This design was run with modified .lib files in place of the original ASAP7 PDK's. Gate delays, capacitances and power were changed (see the excerpt below), so these are not the results of the original ASAP7. The PDK's .lef, .gds and wire RC files are unchanged.

$ cat config.mk
export PLATFORM = asap7
export DESIGN_NAME = trace_packet_reader
export DESIGN_NICKNAME = d
export VERILOG_FILES = /design/src/rtl/trace_pkg.sv /design/src/rtl/trace_packet_reader_sat_accum.sv /design/src/rtl/trace_packet_reader.sv
export SDC_FILE = /design/constraint.sdc
export NUM_CORES = 1
export LEC_CHECK = 0
export BUFFER_PORTS_ARGS = -buffer_cell BUFx2_ASAP7_75t_R
export CAP_MARGIN = 20
export CORE_MARGIN = 1
export CORE_UTILIZATION = 40
export CORNER = TC
export DETAILED_ROUTE_END_ITERATION = 8
export PLACE_DENSITY = 0.66
export SKIP_CTS_REPAIR_TIMING = 1
export SYNTH_ARGS = -nofsm -noshare
export SYNTH_HDL_FRONTEND = slang
export SYNTH_SLANG_ARGS = --single-unit
export TC_NLDM_LIB_FILES = /design/modified/asap7sc7p5t_AO_RVT_TT_nldm_211120.lib /design/modified/asap7sc7p5t_INVBUF_RVT_TT_nldm_220122.lib /design/modified/asap7sc7p5t_OA_RVT_TT_nldm_211120.lib /design/modified/asap7sc7p5t_SIMPLE_RVT_TT_nldm_211120.lib /design/modified/asap7sc7p5t_SEQ_RVT_TT_nldm_220123.lib
$ cat constraint.sdc
# times in ps, capacitances in fF
create_clock -name clk -period 710 [get_ports clk]
set_input_delay 213 -clock clk [delete_from_list [all_inputs] [get_ports clk]]
set_output_delay 213 -clock clk [all_outputs]
set_load 2 [all_outputs]
$ cat src/rtl/trace_pkg.sv
// trace_pkg: packet format shared by the trace FIFO writer and reader
package trace_pkg;
  localparam int SAMPLE_WIDTH = 16;
  localparam int LOSS_FLAG_BIT = SAMPLE_WIDTH;
  typedef struct packed {
    logic flag;
    logic [SAMPLE_WIDTH-1:0] payload;
  } trace_word_t;
  typedef enum logic {PKT_SAMPLE = 1'b0, PKT_LOSS = 1'b1} pkt_kind_e;
endpackage

$ cat src/rtl/trace_packet_reader_sat_accum.sv
// sat_accum: saturating accumulator; clr clears, clr together with add loads inc
// Ports: clk, rst (sync, active-high), clr, add, inc (zero-extended addend), value
module sat_accum #(
  parameter int width_p = 32,
  parameter int inc_width_p = 16
) (
  input  logic                   clk,
  input  logic                   rst,
  input  logic                   clr,
  input  logic                   add,
  input  logic [inc_width_p-1:0] inc,
  output logic [width_p-1:0]     value
);
  logic [width_p-1:0] base;
  logic [width_p:0]   sum;
  assign base = clr ? '0 : value;
  assign sum = {1'b0, base} + {{(width_p + 1 - inc_width_p){1'b0}}, inc};
  always_ff @(posedge clk) begin
    if (rst) value <= '0;
    else if (add) value <= sum[width_p] ? '1 : sum[width_p-1:0];
    else if (clr) value <= '0;
  end
endmodule

$ cat src/rtl/trace_packet_reader.sv
// trace_packet_reader: pops trace FIFO, forwards samples, folds loss packets into stats
// Ports: clk/rst (sync, active-high); fifo_data/valid/ready FIFO read side;
//   out_data/out_gap/out_valid/out_ready registered downstream port;
//   clr_stats clears last_lost/lost_total/loss_events/proto_err.
module trace_packet_reader
  import trace_pkg::*;
#(
  parameter int sample_width_p = 16,
  parameter int counter_width_p = 16,
  parameter int total_width_p = 32,
  parameter int events_width_p = 16
) (
  input  logic                       clk,
  input  logic                       rst,
  input  logic [sample_width_p:0]    fifo_data,
  input  logic                       fifo_valid,
  output logic                       fifo_ready,
  output logic [sample_width_p-1:0]  out_data,
  output logic                       out_gap,
  output logic                       out_valid,
  input  logic                       out_ready,
  input  logic                       clr_stats,
  output logic [counter_width_p-1:0] last_lost,
  output logic [total_width_p-1:0]   lost_total,
  output logic [events_width_p-1:0]  loss_events,
  output logic                       proto_err
);
  pkt_kind_e kind;
  logic [counter_width_p-1:0] count;
  logic accept, samp_acc, loss_acc, good_loss, gap_pending;
  assign kind = fifo_data[sample_width_p] ? PKT_LOSS : PKT_SAMPLE;
  assign count = fifo_data[counter_width_p-1:0];
  // loss packets never touch the output stage, so they are popped regardless of backpressure
  assign fifo_ready = ~rst & ((fifo_valid & kind == PKT_LOSS) | ~out_valid | out_ready);
  assign accept = fifo_valid & fifo_ready;
  assign samp_acc = accept & kind == PKT_SAMPLE;
  assign loss_acc = accept & kind == PKT_LOSS;
  assign good_loss = loss_acc & |count;
  always_ff @(posedge clk) begin
    if (rst) begin
      out_valid <= 1'b0;
      out_data <= '0;
      out_gap <= 1'b0;
      gap_pending <= 1'b0;
    end else begin
      if (samp_acc) begin
        out_valid <= 1'b1;
        out_data <= fifo_data[sample_width_p-1:0];
        out_gap <= gap_pending;
      end else if (out_ready) out_valid <= 1'b0;
      gap_pending <= loss_acc | (gap_pending & ~samp_acc);
    end
  end
  always_ff @(posedge clk) begin
    if (rst) begin
      last_lost <= '0;
      proto_err <= 1'b0;
    end else begin
      last_lost <= good_loss ? count : clr_stats ? '0 : last_lost;
      proto_err <= (loss_acc & ~|count) | (proto_err & ~clr_stats);
    end
  end
  sat_accum #(.width_p(total_width_p), .inc_width_p(counter_width_p)) u_total (
    .clk(clk), .rst(rst), .clr(clr_stats), .add(good_loss), .inc(count), .value(lost_total)
  );
  sat_accum #(.width_p(events_width_p), .inc_width_p(1)) u_events (
    .clk(clk), .rst(rst), .clr(clr_stats), .add(good_loss), .inc(1'b1), .value(loss_events)
  );
endmodule
$ cat asap7_excerpts/config.mk
# Excerpt of asap7/config.mk
# A value set with ?= is a default, which the design's own settings replace.
export DONT_USE_CELLS          = *x1p*_ASAP7* *xp*_ASAP7*
export DONT_USE_CELLS          += SDF* ICG*
export MIN_ROUTING_LAYER       ?= M2
export MIN_CLK_ROUTING_LAYER   ?= M4
export MAX_ROUTING_LAYER       ?= M7
$ cat asap7_excerpts/tech.lef
# Excerpt of asap7/lef/asap7_tech_1x_201209.lef
LAYER M1
  TYPE ROUTING ;
  DIRECTION VERTICAL ;
  PITCH 0.036 ;
  WIDTH 0.018 ;
END M1
LAYER M2
  TYPE ROUTING ;
  DIRECTION HORIZONTAL ;
  WIDTH 0.018 ;
  PITCH 0.045 0.036 ;
END M2
LAYER M3
  TYPE ROUTING ;
  DIRECTION VERTICAL ;
  PITCH 0.036 ;
  WIDTH 0.018 ;
END M3
LAYER M4
  TYPE ROUTING ;
  DIRECTION HORIZONTAL ;
  PITCH 0.048 ;
  WIDTH 0.024 ;
END M4
LAYER M5
  TYPE ROUTING ;
  DIRECTION VERTICAL ;
  PITCH 0.048 ;
  WIDTH 0.024 ;
END M5
LAYER M6
  TYPE ROUTING ;
  DIRECTION HORIZONTAL ;
  PITCH 0.064 ;
  WIDTH 0.032 ;
END M6
LAYER M7
  TYPE ROUTING ;
  DIRECTION VERTICAL ;
  PITCH 0.064 ;
  WIDTH 0.032 ;
  TYPE ROUTING ;
  DIRECTION VERTICAL ;
END M7
# Excerpt of asap7/lef/asap7sc7p5t_28_R_1x_220121a.lef
SITE asap7sc7p5t
  CLASS CORE ;
  SIZE 0.054 BY 0.270 ;
END asap7sc7p5t
$ cat asap7_excerpts/setRC.tcl
# Excerpt of asap7/setRC.tcl
# Resistance in kohm and capacitance in fF, per um of wire. Final timing uses extracted values instead.
set_layer_rc -layer M2 -resistance 4.62311E-02 -capacitance 1.84542E-01
set_layer_rc -layer M3 -resistance 3.63251E-02 -capacitance 1.53955E-01
set_layer_rc -layer M4 -resistance 2.03083E-02 -capacitance 1.89434E-01
set_layer_rc -layer M5 -resistance 1.93005E-02 -capacitance 1.71593E-01
set_layer_rc -layer M6 -resistance 1.18619E-02 -capacitance 1.76146E-01
set_layer_rc -layer M7 -resistance 1.25311E-02 -capacitance 1.47030E-01
set_wire_rc -signal -resistance 3.23151E-02 -capacitance 1.73323E-01
set_wire_rc -clock -resistance 5.13971E-02 -capacitance 1.44549E-01
$ cat asap7_excerpts/modified/cells.lib
/* Modified .lib (not the original ASAP7 values) */
/* An excerpt, not the whole library; the values are the modified ones that the flow read. It holds,
   for a selection of cell families, the type with the most total area after synthesis of the first
   run. It also covers part of the worst setup path after layout of the first run. Some of that
   path's arcs have their delay table, with only the index points near the path's slews and loads.
   Where several tables fit an arc's edges, the slowest sets its delay; tables that set no delay on
   this path are left out. Further tables are examples, with their first few index points only.
   Units and nominal conditions, the same in each file, are given once. Other cells, attributes and
   tables are omitted. */
/* /design/modified/asap7sc7p5t_AO_RVT_TT_nldm_211120.lib (modified) */
library (asap7sc7p5t_AO_RVT_TT_nldm_211120) {
  delay_model : table_lookup;
  capacitive_load_unit (1,ff);
  leakage_power_unit : "1pW";
  time_unit : "1ps";
  voltage_unit : "1V";
  nom_voltage : 0.7;
  lu_table_template (delay_template_7x7_x1) {
    variable_1 : input_net_transition;
    variable_2 : total_output_net_capacitance;
  }
  cell (AOI21x1_ASAP7_75t_R) {
    area : 0.11664;
    leakage_power () {
      value : 314.858;
    }
    pin (Y) {
      direction : output;
      function : "(!A1 * !B) + (!A2 * !B)";
      timing () {
        related_pin : "A1";
        timing_sense : negative_unate;
        timing_type : combinational;
        cell_rise (delay_template_7x7_x1) {
          index_1 ("10, 20, 40");
          index_2 ("2.88, 5.76, 11.52");
          values ( \
            "17.3645, 27.2818, 46.939", \
            "19.5865, 29.5988, 49.3236", \
            "23.8181, 34.1066, 53.8962" \
          );
        }
      }
    }
    pin (A1) {
      direction : input;
      capacitance : 1.13477;
    }
    pin (A2) {
      direction : input;
      capacitance : 0.982555;
    }
    pin (B) {
      direction : input;
      capacitance : 1.15706;
    }
  }
}
/* /design/modified/asap7sc7p5t_INVBUF_RVT_TT_nldm_220122.lib (modified) */
library (asap7sc7p5t_INVBUF_RVT_TT_nldm_211120) {
  lu_table_template (delay_template_7x7_x1) {
    variable_1 : input_net_transition;
    variable_2 : total_output_net_capacitance;
  }
  cell (BUFx2_ASAP7_75t_R) {
    area : 0.0729;
    leakage_power () {
      value : 308.323;
    }
    pin (Y) {
      direction : output;
      function : "A";
    }
    pin (A) {
      direction : input;
      capacitance : 0.577021;
    }
  }
  cell (BUFx6f_ASAP7_75t_R) {
    area : 0.1458;
    pin (Y) {
      direction : output;
      function : "A";
      timing () {
        related_pin : "A";
        timing_sense : positive_unate;
        timing_type : combinational;
        cell_rise (delay_template_7x7_x1) {
          index_1 ("80, 160, 320");
          index_2 ("5.76, 11.52, 23.04");
          values ( \
            "29.3295, 33.0809, 39.9519", \
            "37.2395, 41.182, 48.0758", \
            "47.3581, 51.72, 58.8278" \
          );
        }
      }
    }
    pin (A) {
      direction : input;
      capacitance : 1.2991;
    }
  }
  cell (INVx1_ASAP7_75t_R) {
    area : 0.04374;
    leakage_power () {
      value : 103.341;
    }
    pin (Y) {
      direction : output;
      function : "!A";
    }
    pin (A) {
      direction : input;
      capacitance : 0.502142;
    }
  }
  cell (INVx4_ASAP7_75t_R) {
    area : 0.08748;
    pin (Y) {
      direction : output;
      function : "!A";
      timing () {
        related_pin : "A";
        timing_sense : negative_unate;
        timing_type : combinational;
        cell_fall (delay_template_7x7_x1) {
          index_1 ("20, 40");
          index_2 ("23.04, 46.08");
          values ( \
            "27.4364, 46.0339", \
            "34.6402, 53.0298" \
          );
        }
      }
    }
    pin (A) {
      direction : input;
      capacitance : 1.89252;
    }
  }
}
/* /design/modified/asap7sc7p5t_OA_RVT_TT_nldm_211120.lib (modified) */
library (asap7sc7p5t_OA_RVT_TT_nldm_211120) {
  lu_table_template (delay_template_7x7_x1) {
    variable_1 : input_net_transition;
    variable_2 : total_output_net_capacitance;
  }
  power_lut_template (power_template_7x7_x1) {
    variable_1 : input_transition_time;
    variable_2 : total_output_net_capacitance;
  }
  cell (OA211x2_ASAP7_75t_R) {
    area : 0.11664;
    leakage_power () {
      value : 266.189;
    }
    pin (Y) {
      direction : output;
      function : "(A1 * B * C) + (A2 * B * C)";
      timing () {
        related_pin : "A1";
        timing_sense : positive_unate;
        timing_type : combinational;
        cell_fall (delay_template_7x7_x1) {
          index_1 ("20, 40");
          index_2 ("1.44, 2.88, 5.76, 11.52");
          values ( \
            "31.0167, 34.4951, 40.1078, 49.5624", \
            "35.3882, 38.8215, 44.389, 53.8133" \
          );
        }
      }
      internal_power () {
        related_pin : "C";
        when : "(!A1 * A2 * B)";
        rise_power (power_template_7x7_x1) {
          index_1 ("5, 10, 20");
          index_2 ("1.44, 2.88");
          values ( \
            "0.116769, 0.120604", \
            "0.115546, 0.119468", \
            "0.114675, 0.118296" \
          );
        }
      }
    }
    pin (A1) {
      direction : input;
      capacitance : 0.556425;
    }
    pin (A2) {
      direction : input;
      capacitance : 0.589275;
    }
    pin (B) {
      direction : input;
      capacitance : 0.448946;
    }
    pin (C) {
      direction : input;
      capacitance : 0.461078;
    }
  }
}
/* /design/modified/asap7sc7p5t_SIMPLE_RVT_TT_nldm_211120.lib (modified) */
library (asap7sc7p5t_SIMPLE_RVT_TT_nldm_211120) {
  lu_table_template (delay_template_7x7_x1) {
    variable_1 : input_net_transition;
    variable_2 : total_output_net_capacitance;
  }
  power_lut_template (power_template_7x7_x1) {
    variable_1 : input_transition_time;
    variable_2 : total_output_net_capacitance;
  }
  cell (AND2x2_ASAP7_75t_R) {
    area : 0.08748;
    leakage_power () {
      value : 193.224;
    }
    pin (Y) {
      direction : output;
      function : "(A * B)";
    }
    pin (A) {
      direction : input;
      capacitance : 0.434993;
    }
    pin (B) {
      direction : input;
      capacitance : 0.47369;
    }
  }
  cell (AND3x1_ASAP7_75t_R) {
    area : 0.08748;
    pin (Y) {
      direction : output;
      function : "(A * B * C)";
      timing () {
        related_pin : "C";
        timing_sense : positive_unate;
        timing_type : combinational;
        cell_fall (delay_template_7x7_x1) {
          index_1 ("40, 80, 160");
          index_2 ("1.44, 2.88");
          values ( \
            "21.2934, 25.0417", \
            "26.9974, 30.7643", \
            "34.6864, 38.6185" \
          );
        }
      }
    }
    pin (A) {
      direction : input;
      capacitance : 0.53078;
    }
    pin (B) {
      direction : input;
      capacitance : 0.497714;
    }
    pin (C) {
      direction : input;
      capacitance : 0.497061;
    }
  }
  cell (MAJx2_ASAP7_75t_R) {
    area : 0.13122;
    leakage_power () {
      value : 509.3;
    }
    pin (Y) {
      direction : output;
      function : "(A * B) + (A * C) + (B * C)";
      timing () {
        related_pin : "C";
        timing_sense : positive_unate;
        timing_type : combinational;
        when : "(!A * B)";
        cell_fall (delay_template_7x7_x1) {
          index_1 ("20, 40");
          index_2 ("1.44, 2.88");
          values ( \
            "36.9791, 41.1404", \
            "43.0815, 47.2295" \
          );
        }
      }
    }
    pin (A) {
      direction : input;
      capacitance : 0.603594;
    }
    pin (B) {
      direction : input;
      capacitance : 1.13899;
    }
    pin (C) {
      direction : input;
      capacitance : 0.9686;
    }
  }
  cell (NAND2x1_ASAP7_75t_R) {
    area : 0.08748;
    leakage_power () {
      value : 144.152;
    }
    pin (Y) {
      direction : output;
      function : "(!A) + (!B)";
      timing () {
        related_pin : "A";
        timing_sense : negative_unate;
        timing_type : combinational;
        cell_rise (delay_template_7x7_x1) {
          index_1 ("5, 10");
          index_2 ("0.72, 1.44");
          values ( \
            "10.4809, 13.4747", \
            "12.2134, 15.3055" \
          );
        }
      }
    }
    pin (A) {
      direction : input;
      capacitance : 1.00999;
    }
    pin (B) {
      direction : input;
      capacitance : 1.01014;
    }
  }
  cell (NOR2x1_ASAP7_75t_R) {
    area : 0.08748;
    leakage_power () {
      value : 124.735;
    }
    pin (Y) {
      direction : output;
      function : "(!A * !B)";
      timing () {
        related_pin : "B";
        timing_sense : negative_unate;
        timing_type : combinational;
        cell_fall (delay_template_7x7_x1) {
          index_1 ("40, 80");
          index_2 ("0.72, 1.44");
          values ( \
            "15.7366, 20.1616", \
            "20.7941, 26.7393" \
          );
        }
      }
    }
    pin (A) {
      direction : input;
      capacitance : 0.971319;
    }
    pin (B) {
      direction : input;
      capacitance : 0.986665;
    }
  }
  cell (OR2x2_ASAP7_75t_R) {
    area : 0.08748;
    pin (Y) {
      direction : output;
      function : "(A) + (B)";
      timing () {
        related_pin : "A";
        timing_sense : positive_unate;
        timing_type : combinational;
        cell_fall (delay_template_7x7_x1) {
          index_1 ("20, 40, 80");
          index_2 ("2.88, 5.76, 11.52");
          values ( \
            "18.417, 21.8288, 27.8608", \
            "21.2228, 24.6722, 30.6645", \
            "25.4318, 28.9826, 35.1515" \
          );
        }
      }
    }
    pin (A) {
      direction : input;
      capacitance : 0.511784;
    }
    pin (B) {
      direction : input;
      capacitance : 0.525972;
    }
  }
  cell (OR3x1_ASAP7_75t_R) {
    area : 0.08748;
    leakage_power () {
      value : 154.107;
    }
    pin (Y) {
      direction : output;
      function : "(A) + (B) + (C)";
    }
    pin (A) {
      direction : input;
      capacitance : 0.597424;
    }
    pin (B) {
      direction : input;
      capacitance : 0.558593;
    }
    pin (C) {
      direction : input;
      capacitance : 0.558881;
    }
  }
  cell (XNOR2x2_ASAP7_75t_R) {
    area : 0.16038;
    leakage_power () {
      value : 536.939;
    }
    pin (Y) {
      direction : output;
      function : "(A * B) + (!A * !B)";
      timing () {
        related_pin : "A";
        timing_sense : positive_unate;
        timing_type : combinational;
        when : "B";
        cell_rise (delay_template_7x7_x1) {
          index_1 ("5, 10");
          index_2 ("1.44, 2.88, 5.76");
          values ( \
            "16.3112, 19.0639, 23.7913", \
            "17.1712, 19.9236, 24.6519" \
          );
        }
      }
      internal_power () {
        related_pin : "B";
        when : "!A";
        rise_power (power_template_7x7_x1) {
          index_1 ("5, 10");
          index_2 ("1.44, 2.88");
          values ( \
            "0.259536, 0.26369", \
            "0.257438, 0.26142" \
          );
        }
      }
    }
    pin (A) {
      direction : input;
      capacitance : 0.807304;
    }
    pin (B) {
      direction : input;
      capacitance : 0.780489;
    }
  }
}
/* /design/modified/asap7sc7p5t_SEQ_RVT_TT_nldm_220123.lib (modified) */
library (asap7sc7p5t_SEQ_RVT_TT_nldm_220123) {
  lu_table_template (delay_template_7x7) {
    variable_1 : input_net_transition;
    variable_2 : total_output_net_capacitance;
  }
  power_lut_template (passive_power_template_7x1) {
    variable_1 : input_transition_time;
  }
  cell (DFFHQNx1_ASAP7_75t_R) {
    area : 0.2916;
    leakage_power () {
      value : 443.392;
    }
    pin (QN) {
      direction : output;
      function : "IQN";
      timing () {
        related_pin : "CLK";
        timing_sense : non_unate;
        timing_type : rising_edge;
        cell_rise (delay_template_7x7) {
          index_1 ("5, 10, 20");
          index_2 ("0.72, 1.44");
          values ( \
            "48.761, 53.8288", \
            "50.5558, 55.6293", \
            "53.9444, 59.0194" \
          );
        }
      }
    }
    pin (CLK) {
      direction : input;
      capacitance : 0.356052;
      internal_power () {
        when : "(!D * !QN)";
        fall_power (passive_power_template_7x1) {
          index_1 ("5, 10, 20");
          values ( \
            "0.424639, 0.4221, 0.417734" \
          );
        }
      }
    }
    pin (D) {
      direction : input;
      capacitance : 0.419117;
    }
    ff (IQN,IQNN) {
      clocked_on : "CLK";
      next_state : "!D";
    }
  }
}
(results with the modified .lib)
-- Yosys cells after proc, flatten, opt, wreduce, memory -nomap -nowiden
Cells that the tools add are included.
- bits in registers: 84
- output and inout bits: 84
- reduce and logical (&&, ||, !) cells: 4
- bitwise gates (word level): 18
- multiplexer cells: 11
- add/subtract/negate cells: 2
- operators by type and width (operator ; count):
    $mux 32 ; 3
    $mux 16 ; 5
    $add 32x16->33 ; 1
    $add 16x1->17 const B ; 1
    $reduce_or 16->1 ; 1
    $and 1x1->1 ; 9
    $not 1->1 ; 5
    $or 1x1->1 ; 4
    $reduce_bool 2->1 ; 2
    $mux 1 ; 3
    $logic_not 1->1 ; 1

-- Depth between registers and ports, before layout
Gate-level depths: netlist of the first run.
- depth in word-level cells: 10
- gate-level depth with buffers: 16
- mapped depth without buffers: 11

-- Modules after synthesis
Synthesis of the first run repeated with hierarchy kept, for this count alone.
- cell total of the unflattened synthesis: 759
- area total of the unflattened synthesis: 91.971 um^2
- by module, submodules not included (module ; times used ; seq. area each (um^2) ; area each (um^2) ; cells an instance):
    sat_accum at u_total ; 1 ; 9.331 ; 51.788 ; 436
    trace_packet_reader ; 1 ; 10.498 ; 23.984 ; 197
    sat_accum at u_events ; 1 ; 4.666 ; 16.198 ; 126

-- Worst setup path after synthesis of the first run
No wires, ideal clock.
- path kind: input to register
- from: input port clr_stats
- to: register u_total.value[21]
- data arrival time: 593.9 ps
- path slack: 110.1 ps
- required time: 704.0 ps
- library setup time: 6.0 ps
- buffers on the path: 5
- stages: 15
- path through: BUFx12f -> BUFx2 -> BUFx2 -> BUFx2 -> NOR2x1 -> FAx1 -> NOR2x1 -> MAJx2 -> AOI22x1 -> AOI21x1 -> OA211x2 -> OA21x2 -> AND2x4 -> BUFx6f -> OA31x2
- word-level cells in the longest chain between the ends: 4
- ends and longest elaborated chain (item ; RTL line ; RTL):
    from (decl) ; trace_packet_reader.sv:22 ; input logic clr_stats,
    $mux 32 * ; - ;
    $add 32x16->33 ; trace_packet_reader_sat_accum.sv:17 ; assign sum = {1'b0, base} + {{(width_p + 1 - inc_width_p){1'b0}}, inc};
    $mux 32 ; trace_packet_reader_sat_accum.sv:20 ; else if (add) value <= sum[width_p] ? '1 : sum[width_p-1:0];
    $mux 32 * ; trace_packet_reader_sat_accum.sv:20 ;
    to (signal assigned) ; trace_packet_reader_sat_accum.sv:20 ;
    to (decl) ; trace_packet_reader_sat_accum.sv:12 ; output logic [width_p-1:0] value
Mark *: on every way between the ends. The rest lies on a longest branch, timed or not.
A chain may end at the register's enable or synchronous reset.

-- Worst setup path after layout of the first run
- from: input port clr_stats
- to: register u_total.value[11]
The elaborated chain is that of the path after synthesis.

-- Cells and area after synthesis of the first run, for the excerpt's cell types
- instances and area (cell ; count ; area of all instances (um^2)):
    DFFHQNx1 ; 84 ; 24.494
    XNOR2x2 ; 34 ; 5.453
    OA211x2 ; 41 ; 4.782
    AOI21x1 ; 40 ; 4.666
    NOR2x1 ; 49 ; 4.287
    INVx1 ; 96 ; 4.199
    OR3x1 ; 44 ; 3.849
    NAND2x1 ; 39 ; 3.412
    BUFx2 ; 41 ; 2.989
    OR2x2 ; 25 ; 2.187
    AND2x2 ; 22 ; 1.925
    AND3x1 ; 15 ; 1.312
    MAJx2 ; 8 ; 1.050
    BUFx6f ; 3 ; 0.437
    INVx4 ; 1 ; 0.087
    other types (29) ; 184 ; 22.876
    all cells ; 726 ; 88.005

-- Slew, load and delay along the final worst setup path of the first run
With extracted wires. A load is pins plus wire; the timer also models wire resistance, so a delay can differ from the table's value at that load.
- path kind: input to register
- input arrival: 213.0 ps
- arc by arc (cell ; pins ; edges ; wire delay to the input (ps) ; slew at the input (ps) ; load (fF) ; arc delay (ps)):
    BUFx2 ; A->Y ; rise->rise ; 0.0 ; 0.1 ; 4.52 ; 19.0
    INVx4 ; A->Y ; rise->fall ; 0.3 ; 21.0 ; 31.09 ; 30.9
    AND3x1 ; C->Y ; fall->fall ; 4.5 ; 62.8 ; 1.56 ; 24.8
    FAx1 ; CI->CON ; fall->rise ; 0.1 ; 11.2 ; 2.57 ; 41.2
    NOR2x1 ; B->Y ; rise->fall ; 0.2 ; 76.0 ; 1.17 ; 23.8
    MAJx2 ; C->Y ; fall->fall ; 0.1 ; 25.2 ; 1.11 ; 37.6
    AOI22x1 ; B1->Y ; fall->rise ; 0.1 ; 13.2 ; 2.22 ; 18.1
    AOI21x1 ; B->Y ; rise->fall ; 0.2 ; 31.3 ; 2.77 ; 17.7
    OA211x2 ; A1->Y ; fall->fall ; 0.3 ; 20.7 ; 3.50 ; 35.7
    OR2x2 ; A->Y ; fall->fall ; 0.4 ; 20.3 ; 3.99 ; 19.6
    AOI21x1 ; A1->Y ; fall->rise ; 0.2 ; 12.5 ; 10.16 ; 41.7
    BUFx6f ; A->Y ; rise->rise ; 0.9 ; 91.2 ; 10.85 ; 32.4
    AOI22x1 ; B2->Y ; rise->fall ; 3.1 ; 22.8 ; 0.72 ; 12.8
- data arrival time: 578.9 ps
- required time: 758.6 ps
- path slack: 179.7 ps

(results with the modified .lib)
==> results.tsv, run 1 <==
metric	value	unit
drcViolationCount	0	
p_sw	86.73	uW
synth_cell_types	44	
drv_cap	0	
reg2reg_slack	308	ps
critical_path.max_fanout	39	
p_total	237.1	uW
powerDensity	2449	nW/um2
clock_sinks	84	
ant_nets	0	
hpwl	1.432	mm
p_seq_frac	0.470	
synthFlopType	DFFHQNx1	
htreeDepth	3	
end_kind	flip-flop	
synth-async-reset-ratio	0	
vias	6732	
grt_pass1_vias	6058	
synth_seq_area_share	0.2783	
skew	4.133	ps
p_sw_frac	0.3658	
min_path_type	flip-flop to flip-flop	
rsz0062_at_grt	false	
wl_per_cell	2.195	um
r2r-end	u_total.value[11]$_SDFF_PP0_	
syn_area	88.01	um2
cts.clk_slew.worst_paths	22	ps
p_clk_frac	0.314	
layout_min_cycle_time	530.3	ps
path_class	primary input to flip-flop	
syn_to_final_growth	10.01	%
drtIter0Drc	135	
synthTopCellsByArea	DFFHQNx1, XNOR2x2, OA211x2, AOI21x1, NOR2x1	
dieArea	283.3	um2
min_from	last_lost[12]$_SDFFE_PP0P_	
grt.overflow.total	0	
multi_input_area	54.30	um2
rows	54	
clock_latency	56	ps
nFillCells	1155	
startpoint_type	primary input	
internal_power	150.2	uW
required	759	ps
start_util	0.4079	
cts_buffer_depth	2	
p_comb_frac	0.216	
cts_buffers	9	
synth_top_area_frac	0.2783	
place_congestion	0.5778	
io_pins	106	
setup_tns	0	ps
grt_max_degree	92	
fp.dieW	16.83	um
hold_path_end	last_lost[12]$_SDFFE_PP0P_	
preCtsSetupSlack	127.3	ps
hold_viol	0	
placeableCoreArea	215.7	um2
synth_area_leader_cell	DFFHQNx1	
arrival	579	ps
viasPerCell	7.422	
peakVddDrop	0.0009101	V
hold_depth	2	
avgSynthCellArea	0.1212	um2
layout-drive-gt1-share	0.4068	
grt_pass1_wl	3.093	mm
fin_nets	817	
hold_ws	56.08	ps
setup_violations	0	
port_buffers	105	
cts_root_buf	BUFx4	
power.leakage	172.6	nW
routed_wl	1.991	mm
dieHeight	16.83	um
ys_ff_latch	84	
reg2regPathDepth	11	
postLayoutCoreUtil	0.4488	
rr_startpoint	u_total.value[1]$_SDFF_PP0_	
regArea	24.49	um2
syn_inst	726	
tightest_slew	188.2	ps
fin_ws	179.7	ps
yosys_warnings	1	
slew_viol_final	0	
syn_nets	749	
maxSlewHeadroom	0.4117	
track_usage	0.08485	
min_period_over_period	0.7469	
clock.fmax	1.886	GHz
status	finished, final reports clean	
cts_tree	built	
first_pass_iters	3	
antenna_cells	0	
-- critical path: stages --
cell and delay, ps:
BUFx2 19, INVx4 31, AND3x1 25, FAx1 41, NOR2x1 24, MAJx2 38
AOI22x1 18, AOI21x1 18, OA211x2 36, OR2x2 20, AOI21x1 42, BUFx6f 32
AOI22x1 13
-- power groups by stage --
stage,registers (mW),logic [mW],clock network (mW)
after floorplan,0.114,0.0434,0
after global placement,0.116,0.0511,0
after detailed placement,0.116,0.0514,0
after CTS,0.111,0.0515,0.0756
after global routing,0.112,0.0544,0.0798
final,0.111,0.0513,0.0744
-- flip-flops by register name, summed over array words and instances, names as in the netlist --
| name | cells |
|---|---|
| out_valid | 1 |
| proto_err | 1 |
| gap_pending | 1 |
| out_gap | 1 |
| out_data | 16 |
| u_events.value | 16 |
| u_total.value | 32 |
| last_lost | 16 |
-- routing by layer --
layer	vias to the layer above	track usage	wire, um
M7	-	0	0
M6	0	0	0
M5	0	0.02496	72
M4	70	0.02674	164
M3	347	0.1665	943
M2	3686	0.1951	810
M1	2629	-	-
-- cells in the mapped netlist, types with 2 or more instances --
library cell,number
AND4x1,5
OA31x2,15
AND3x1,15
MAJx2,8
BUFx12f,2
OAI22x1,3
AO22x1,10
AO32x1,11
NOR3x1,2
AO21x1,26
AND2x2,22
XNOR2x2,34
INVx1,96
OR5x1,8
BUFx6f,3
OR3x1,44
AO221x1,3
INVx2,5
AOI21x1,40
OA33x2,3
OA211x2,41
BUFx3,7
DFFHQNx1,84
AOI211x1,3
NAND2x1,39
BUFx2,41
OAI21x1,6
XOR2x2,5
OR2x2,25
OA21x2,32
OR4x1,21
NOR2x2,2
NOR2x1,49
AOI22x1,6
-- through the flow --
step / std cells / cell area [um2]
floorplan: 726 / 88.00
global placement: 890 / 94.65
detailed placement: 891 / 94.80
CTS: 907 / 96.81
global route: 907 / 96.81
finish: 907 / 96.81
-- cell families (layout without fill, tap and decap cells) --
family          count (synthesis)  count (layout)  synth area share
buf+inv                       156             229            0.1047
compound gates                202             202            0.2828
fa+ha+maj                       9               9           0.01425
xor+xnor                       40              40           0.07306
flops                          84              84            0.2783
simple gates                  235             235            0.2469
-- cells in the final DEF, fill, tap and decap left out, types with 22 or more instances in the layout --
| cell | netlist | routed |
|---|---|---|
| AND2x2 | 22 | 22 |
| AO21x1 | 26 | 26 |
| AOI21x1 | 40 | 40 |
| BUFx2 | 41 | 105 |
| DFFHQNx1 | 84 | 84 |
| INVx1 | 96 | 96 |
| NAND2x1 | 39 | 39 |
| NOR2x1 | 49 | 49 |
| OA211x2 | 41 | 41 |
| OA21x2 | 32 | 32 |
| OR2x2 | 25 | 25 |
| OR3x1 | 44 | 44 |
| XNOR2x2 | 34 | 34 |
-- how the worst max path moves through the flow --
stage / to / cells after the start / from / slack, ps
floorplan: u_total.value[21]$_SDFF_PP0_ / 15 / clr_stats / 110
global placement: u_total.value[11]$_SDFF_PP0_ / 12 / clr_stats / 119
detailed placement: u_total.value[11]$_SDFF_PP0_ / 13 / clr_stats / 127
CTS: u_total.value[11]$_SDFF_PP0_ / 13 / clr_stats / 185
global route: u_total.value[11]$_SDFF_PP0_ / 13 / clr_stats / 166
finish: u_total.value[11]$_SDFF_PP0_ / 13 / clr_stats / 180
-- cell type report --
class | instances | share of cell area
multi-input cells | 486 | 0.5608
clock buffers | 10 | 0.01280
flip-flops and latches | 84 | 0.2530
inverters | 103 | 0.04804
repair buffers | 110 | 0.08479
well taps | 108 | 0.03253
clock inverters | 6 | 0.007982
Note: power is estimated with default switching activity, not from simulation.
==> inputs of run 2 (changes only) <==
- PLACE_DENSITY: 0.66 -> 0.68
- clock period: 710 -> 430 ps (I/O delays scaled with it)
(results with the modified .lib)
==> run 2 against run 1 <==
Effect of this change:
- core utilization is 1.4 points higher
- sequential share of layout area fell by 0.79 points
- power is 67% higher
- largest cell class unchanged
==> results.tsv, run 2 (synthesis gave the netlist of run 1 again) <==
metric	value	unit
grt_pass1_wl	3.116	mm
arrival	424	ps
first_pass_iters	4	
setup_tns	0	ps
layout_commonest_cell	BUFx2	
dieHeight	16.83	um
drtIter0Drc	147	
critical_path.max_fanout	13	
min_path_type	flip-flop to flip-flop	
critPathLaunch	clr_stats	
placeableCoreArea	215.7	um2
multi_input_area	54.35	um2
reg2reg_slack	66	ps
place_congestion	0.5813	
tightest_slew	145.3	ps
clock_sinks	84	
path_cells	BUFx2 > INVx4 > AND3x1 > FAx1 > BUFx3 > INVx1 > OA22x2 > AOI22x1 > AOI21x1 > OA211x2 > OA21x2 > AND2x4 > OA31x2	
cts_buffers	9	
final_cell_mix	BUFx2, INVx1, DFFHQNx1	
wl_m4	188	um
dieArea	283.3	um2
start_util	0.4079	
setup_violations	0	
p_total	396.6	uW
slew_viol_final	0	
top_register	u_total.value	
regArea	24.49	um2
final_cells	939	
cts_buffer_depth	2	
route.m3.wl	970	um
cts.clk_slew.worst_paths	22	ps
port_buffers	105	
postLayoutCoreUtil	0.4632	
power.leakage	184.2	nW
wl_m2	783	um
peakVddDrop	0.001295	V
rr_startpoint	u_total.value[0]$_SDFF_PP0_	
routed_wl	2.010	mm
vias	6797	
placedCellCount	923	
clock.fmax	2.630	GHz
grt.overflow.total	0	
powerDensity	3969	nW/um2
maxSlewHeadroom	0.5460	
fp.dieW	16.83	um
reg2regPathDepth	12	
crit_path_max_incr_delay	33	ps
drcViolationCount	0	
worst-path-buf-inv	4	
nFillCells	1152	
hold_viol	0	
path_class	primary input to flip-flop	
viasPerCell	7.239	
path_delay_family	compound AO/OA/AOI/OAI gates	
fin_nets	849	
cp.depth	13	
critPathSlowestCell	OA21x2	
wl_per_cell	2.141	um
cp-endpoint	u_total.value[30]$_SDFF_PP0_	
layout_min_cycle_time	380.2	ps
cts_tree	built	
status	finished, final reports clean	
rsz0062_at_grt	false	
hpwl	1.530	mm
cts_root_buf	BUFx4	
grt_pass1_vias	6338	
skew	4.477	ps
end_kind	flip-flop	
grt_max_degree	38	
htreeDepth	3	
largest_reg_flops	32	
layout-drive-gt1-share	0.4308	
syn_to_final_growth	13.55	%
clock_latency	57	ps
drv_cap	0	
r2r-end	u_total.value[30]$_SDFF_PP0_	
track_usage	0.08520	
min_period_over_period	0.8843	
rows	54	
io_pins	106	
startpoint_type	primary input	
required	474	ps
antenna_cells	0	
ant_nets	0	
==> run 2: power breakdown <==
group          internal [mW]  switching [mW]
Combinational         0.0321          0.0568
Clock                 0.0426          0.0810
Sequential             0.176         0.00772
Total                  0.251           0.145
==> run 2: worst reg2reg max path, delay by kind of cell, from the launching register on <==
family	cells	stage delay, ps
buffers and inverters	3	63
and+or+nand+nor	2	53
AOI/OAI and AO/OA	6	149
adders and majority gates	1	28
DFF	1	60
==> run 2: stage by stage <==
stage	setup slack, ps	hold WS, ps	instance area, um2
global route	45.15	57.98	99.93
global placement	-1.590	55.91	97.89
floorplan	-40.61	53.56	88.85
CTS	57.12	56.53	99.93
finish	49.75	55.95	99.93
detailed placement	-9.131	56.30	97.89
==> run 2: layer usage <==
metal  vias up  share of wire  global-route usage
M1        2693              -                   -
M2        3670           0.39              0.1934
M3         361           0.48              0.1707
M4          73          0.094             0.02743
M5           0          0.033             0.02238
M6           0              0                   0
M7           -              0                   0
==> run 2: area by class of cell <==
cell class                      count  area share
Multi-Input combinational cell    486      0.5439
Sequential cell                    84      0.2451
Timing Repair Buffer              142      0.1125
Inverter                          103     0.04654
Tap cell                          108     0.03151
Clock buffer                       10     0.01240
Clock inverter                      6    0.008025
==> run 2: worst min-delay path by stage <==
stage	start	end	slack, ps	cells past startpoint
global route	last_lost[7]$_SDFFE_PP0P_	last_lost[7]$_SDFFE_PP0P_	58	2
detailed placement	last_lost[6]$_SDFFE_PP0P_	last_lost[6]$_SDFFE_PP0P_	56	2
global placement	last_lost[6]$_SDFFE_PP0P_	last_lost[6]$_SDFFE_PP0P_	56	2
finish	last_lost[12]$_SDFFE_PP0P_	last_lost[12]$_SDFFE_PP0P_	56	2
floorplan	u_total.value[31]$_SDFF_PP0_	u_total.value[31]$_SDFF_PP0_	54	1
CTS	last_lost[14]$_SDFFE_PP0P_	last_lost[14]$_SDFFE_PP0P_	57	2
==> inputs of run 3 (changes only) <==
- CORE_UTILIZATION: 40 -> 53
- PLACE_DENSITY: 0.68 -> 0.84
- SYNTH_HIERARCHICAL: unset -> 1
- SYNTH_MINIMUM_KEEP_SIZE: unset -> 0
(results with the modified .lib)
==> run 3 against run 2 <==
Effect of this change:
- core utilization up 16 points
- via count up 7.7%
- die area down 19%
- final area up 5.6%
- global-route usage up 2.1 points
- routed wire length up 0.15%
- register-to-register slack better by 2 ps
- combinational power down 8.2%
- clock skew down 0.86 ps
- first-iteration DRC count up 37%
- power down 2.5%
- sequential share of layout area down 1.3 points
- critical endpoint is now u_total/value[28]$_SDFF_PP0_
==> results.tsv, run 3 <==
metric	value	unit
power.leakage	198.7	nW
path_class	primary input to flip-flop	
syn_area	91.97	um2
synthTopCellsByArea	DFFHQNx1, OA211x2, INVx1, NAND2x1, OA21x2	
place_congestion	0.5662	
viasPerCell	7.383	
fin_nets	913	
antenna_cells	0	
cts_root_buf	BUFx4	
track_usage	0.1063	
avgSynthCellArea	0.1212	um2
top_register	u_total/value	
synth_seq_area_share	0.2663	
preCtsSetupSlack	-7.840	ps
clock_sinks	84	
htreeDepth	3	
status	finished, final reports clean	
first_pass_iters	4	
grt_pass1_wl	3.189	mm
powerDensity	3665	nW/um2
critical_path.max_fanout	14	
layout_min_cycle_time	385.6	ps
routed_wl	2.013	mm
hold_depth	2	
start_util	0.5408	
port_buffers	105	
drcViolationCount	0	
layout_commonest_cell	INVx1	
arrival	436	ps
rows	48	
min_path_type	flip-flop to flip-flop	
setup_tns	0	ps
yosysMostFrequentCell	INVx1	
final_cell_mix	INVx1, BUFx2, DFFHQNx1	
grt_pass1_vias	6755	
maxSlewHeadroom	0.6767	
syn_to_final_growth	14.79	%
path_cells	BUFx3 > NOR2x1 > AND2x2 > FAx1 > BUFx3 > OR3x1 > OA21x2 > AO21x1 > AO211x2 > BUFx6f > AOI211x1 > BUFx6f > OR5x1 > OA211x2	
cts_buffers	9	
wl_per_cell	2.031	um
fin_ws	44.36	ps
fp.dieW	15.17	um
slew_viol_final	0	
synth_cell_types	48	
synthTopCellsByCount	INVx1, DFFHQNx1, OA211x2, NAND2x1, OR3x1	
skew	3.621	ps
clock.fmax	2.593	GHz
cts.clk_slew.worst_paths	21	ps
reg2reg_slack	68	ps
min_period_over_period	0.8968	
crit_path_max_incr_delay	37	ps
required	480	ps
dieHeight	15.17	um
ys_ff_latch	84	
vias	7317	
synth-async-reset-ratio	0	
clock_latency	55	ps
end_kind	flip-flop	
reg2regPathDepth	13	
rsz0062_at_grt	false	
syn_inst	759	
grt_max_degree	41	
startpoint_type	primary input	
io_pins	106	
synth_top_area_frac	0.2663	
drv_cap	0	
hold_path_end	last_lost[11]$_SDFFE_PP0P_	
layout-drive-gt1-share	0.4492	
ant_nets	0	
drtIter0Drc	201	
nFillCells	924	
rr_startpoint	u_total/value[0]$_SDFF_PP0_	
min_from	last_lost[11]$_SDFFE_PP0P_	
synth_area_leader_cell	DFFHQNx1	
hold_viol	0	
placeableCoreArea	170.1	um2
critPathSlowestCell	FAx1	
grt.overflow.total	0	
tightest_slew	103.4	ps
setup_violations	0	
dieArea	230.2	um2
hpwl	1.531	mm
yosys_warnings	34	
largest_reg_flops	32	
cts_buffer_depth	2	
cts_tree	built	
r2r-end	u_total/value[28]$_SDFF_PP0_	
synthFlopType	DFFHQNx1	
peakVddDrop	0.001376	V
## run 3: cell types whose count changed in the layout (fill, tap and decap cells not counted), sizes merged, moves of 7 or more
cell,previous run,this run
AO221,3,10
NOR2,51,40
AOI21,40,12
OA21,32,41
XOR2,5,12
INV,108,128
XNOR2,35,24
OAI21,6,15
OR5,8,16
BUF,152,177
OA211,41,50
NAND2,39,48
## run 3: final cells by class
| class | count | area, um2 | share of cell area |
|---|---|---|---|
| Clock inverter | 4 | 0.5978 | 0.005662 |
| Clock buffer | 12 | 1.473 | 0.01395 |
| Timing Repair Buffer | 165 | 13.15 | 0.1246 |
| Multi-Input combinational cell | 503 | 57.40 | 0.5437 |
| Inverter | 125 | 5.570 | 0.05276 |
| Tie cell | 2 | 0.08748 | 0.0008286 |
| Tap cell | 96 | 2.799 | 0.02652 |
| Sequential cell | 84 | 24.49 | 0.2320 |
## run 3: how the worst max path moves through the flow
stage,startpoint,end,slack [ps]
final,clr_stats,u_total/value[28]$_SDFF_PP0_,44
after global routing,clr_stats,u_total/value[28]$_SDFF_PP0_,37
after CTS,clr_stats,u_total/value[28]$_SDFF_PP0_,50
after detailed placement,clr_stats,u_total/value[28]$_SDFF_PP0_,-8
after global placement,clr_stats,u_total/value[28]$_SDFF_PP0_,-4
after floorplan,clr_stats,u_total/value[19]$_SDFF_PP0_,-59
## run 3: critical path: cells and delay by family
| kind | cells | cell delay (ps) |
|---|---|---|
| compound gates | 5 | 118 |
| buf+inv | 4 | 81 |
| simple gates | 4 | 66 |
| fa+ha+maj | 1 | 37 |
## run 3: layer usage
| layer | vias up | wire length (um) | GRT usage | part of all wire |
|---|---|---|---|---|
| M7 | - | 0 | 0 | 0 |
| M6 | 0 | 0 | 0 | 0 |
| M5 | 0 | 81 | 0.03537 | 0.040 |
| M4 | 76 | 204 | 0.02519 | 0.10 |
| M3 | 468 | 964 | 0.2135 | 0.48 |
| M2 | 3875 | 763 | 0.2429 | 0.38 |
| M1 | 2898 | - | - | - |
## run 3: cell families (layout without fill, tap and decap cells)
logic type	after synthesis	in the layout	synth area share
other cells	1	2	0.0004756
buf+inv	171	306	0.1099
flops	84	84	0.2663
simple gates	251	251	0.2654
compound gates	211	211	0.2873
xor+xnor	36	36	0.06278
fa+ha+maj	5	5	0.007926
## run 3: per-stage QoR
step | cell area [um2] | total power, mW | std cells | hold WS, ps | utilization
6_report | 105.6 | 0.3869 | 991 | 56.97 | 0.6208
5_1_grt | 105.6 | 0.3990 | 991 | 58.60 | 0.6208
4_1_cts | 105.6 | 0.3874 | 991 | 57.16 | 0.6208
3_5_place_dp | 103.5 | 0.2696 | 975 | 57.31 | 0.6086
3_3_place_gp | 103.5 | 0.2690 | 975 | 56.55 | 0.6086
2_1_floorplan | 92.96 | 0.2497 | 760 | 54.85 | -
## run 3: power breakdown
group | switching [mW] | internal (mW)
combinational | 0.0528 | 0.0288
sequential | 0.00531 | 0.176
clock | 0.0766 | 0.0470
total | 0.135 | 0.252
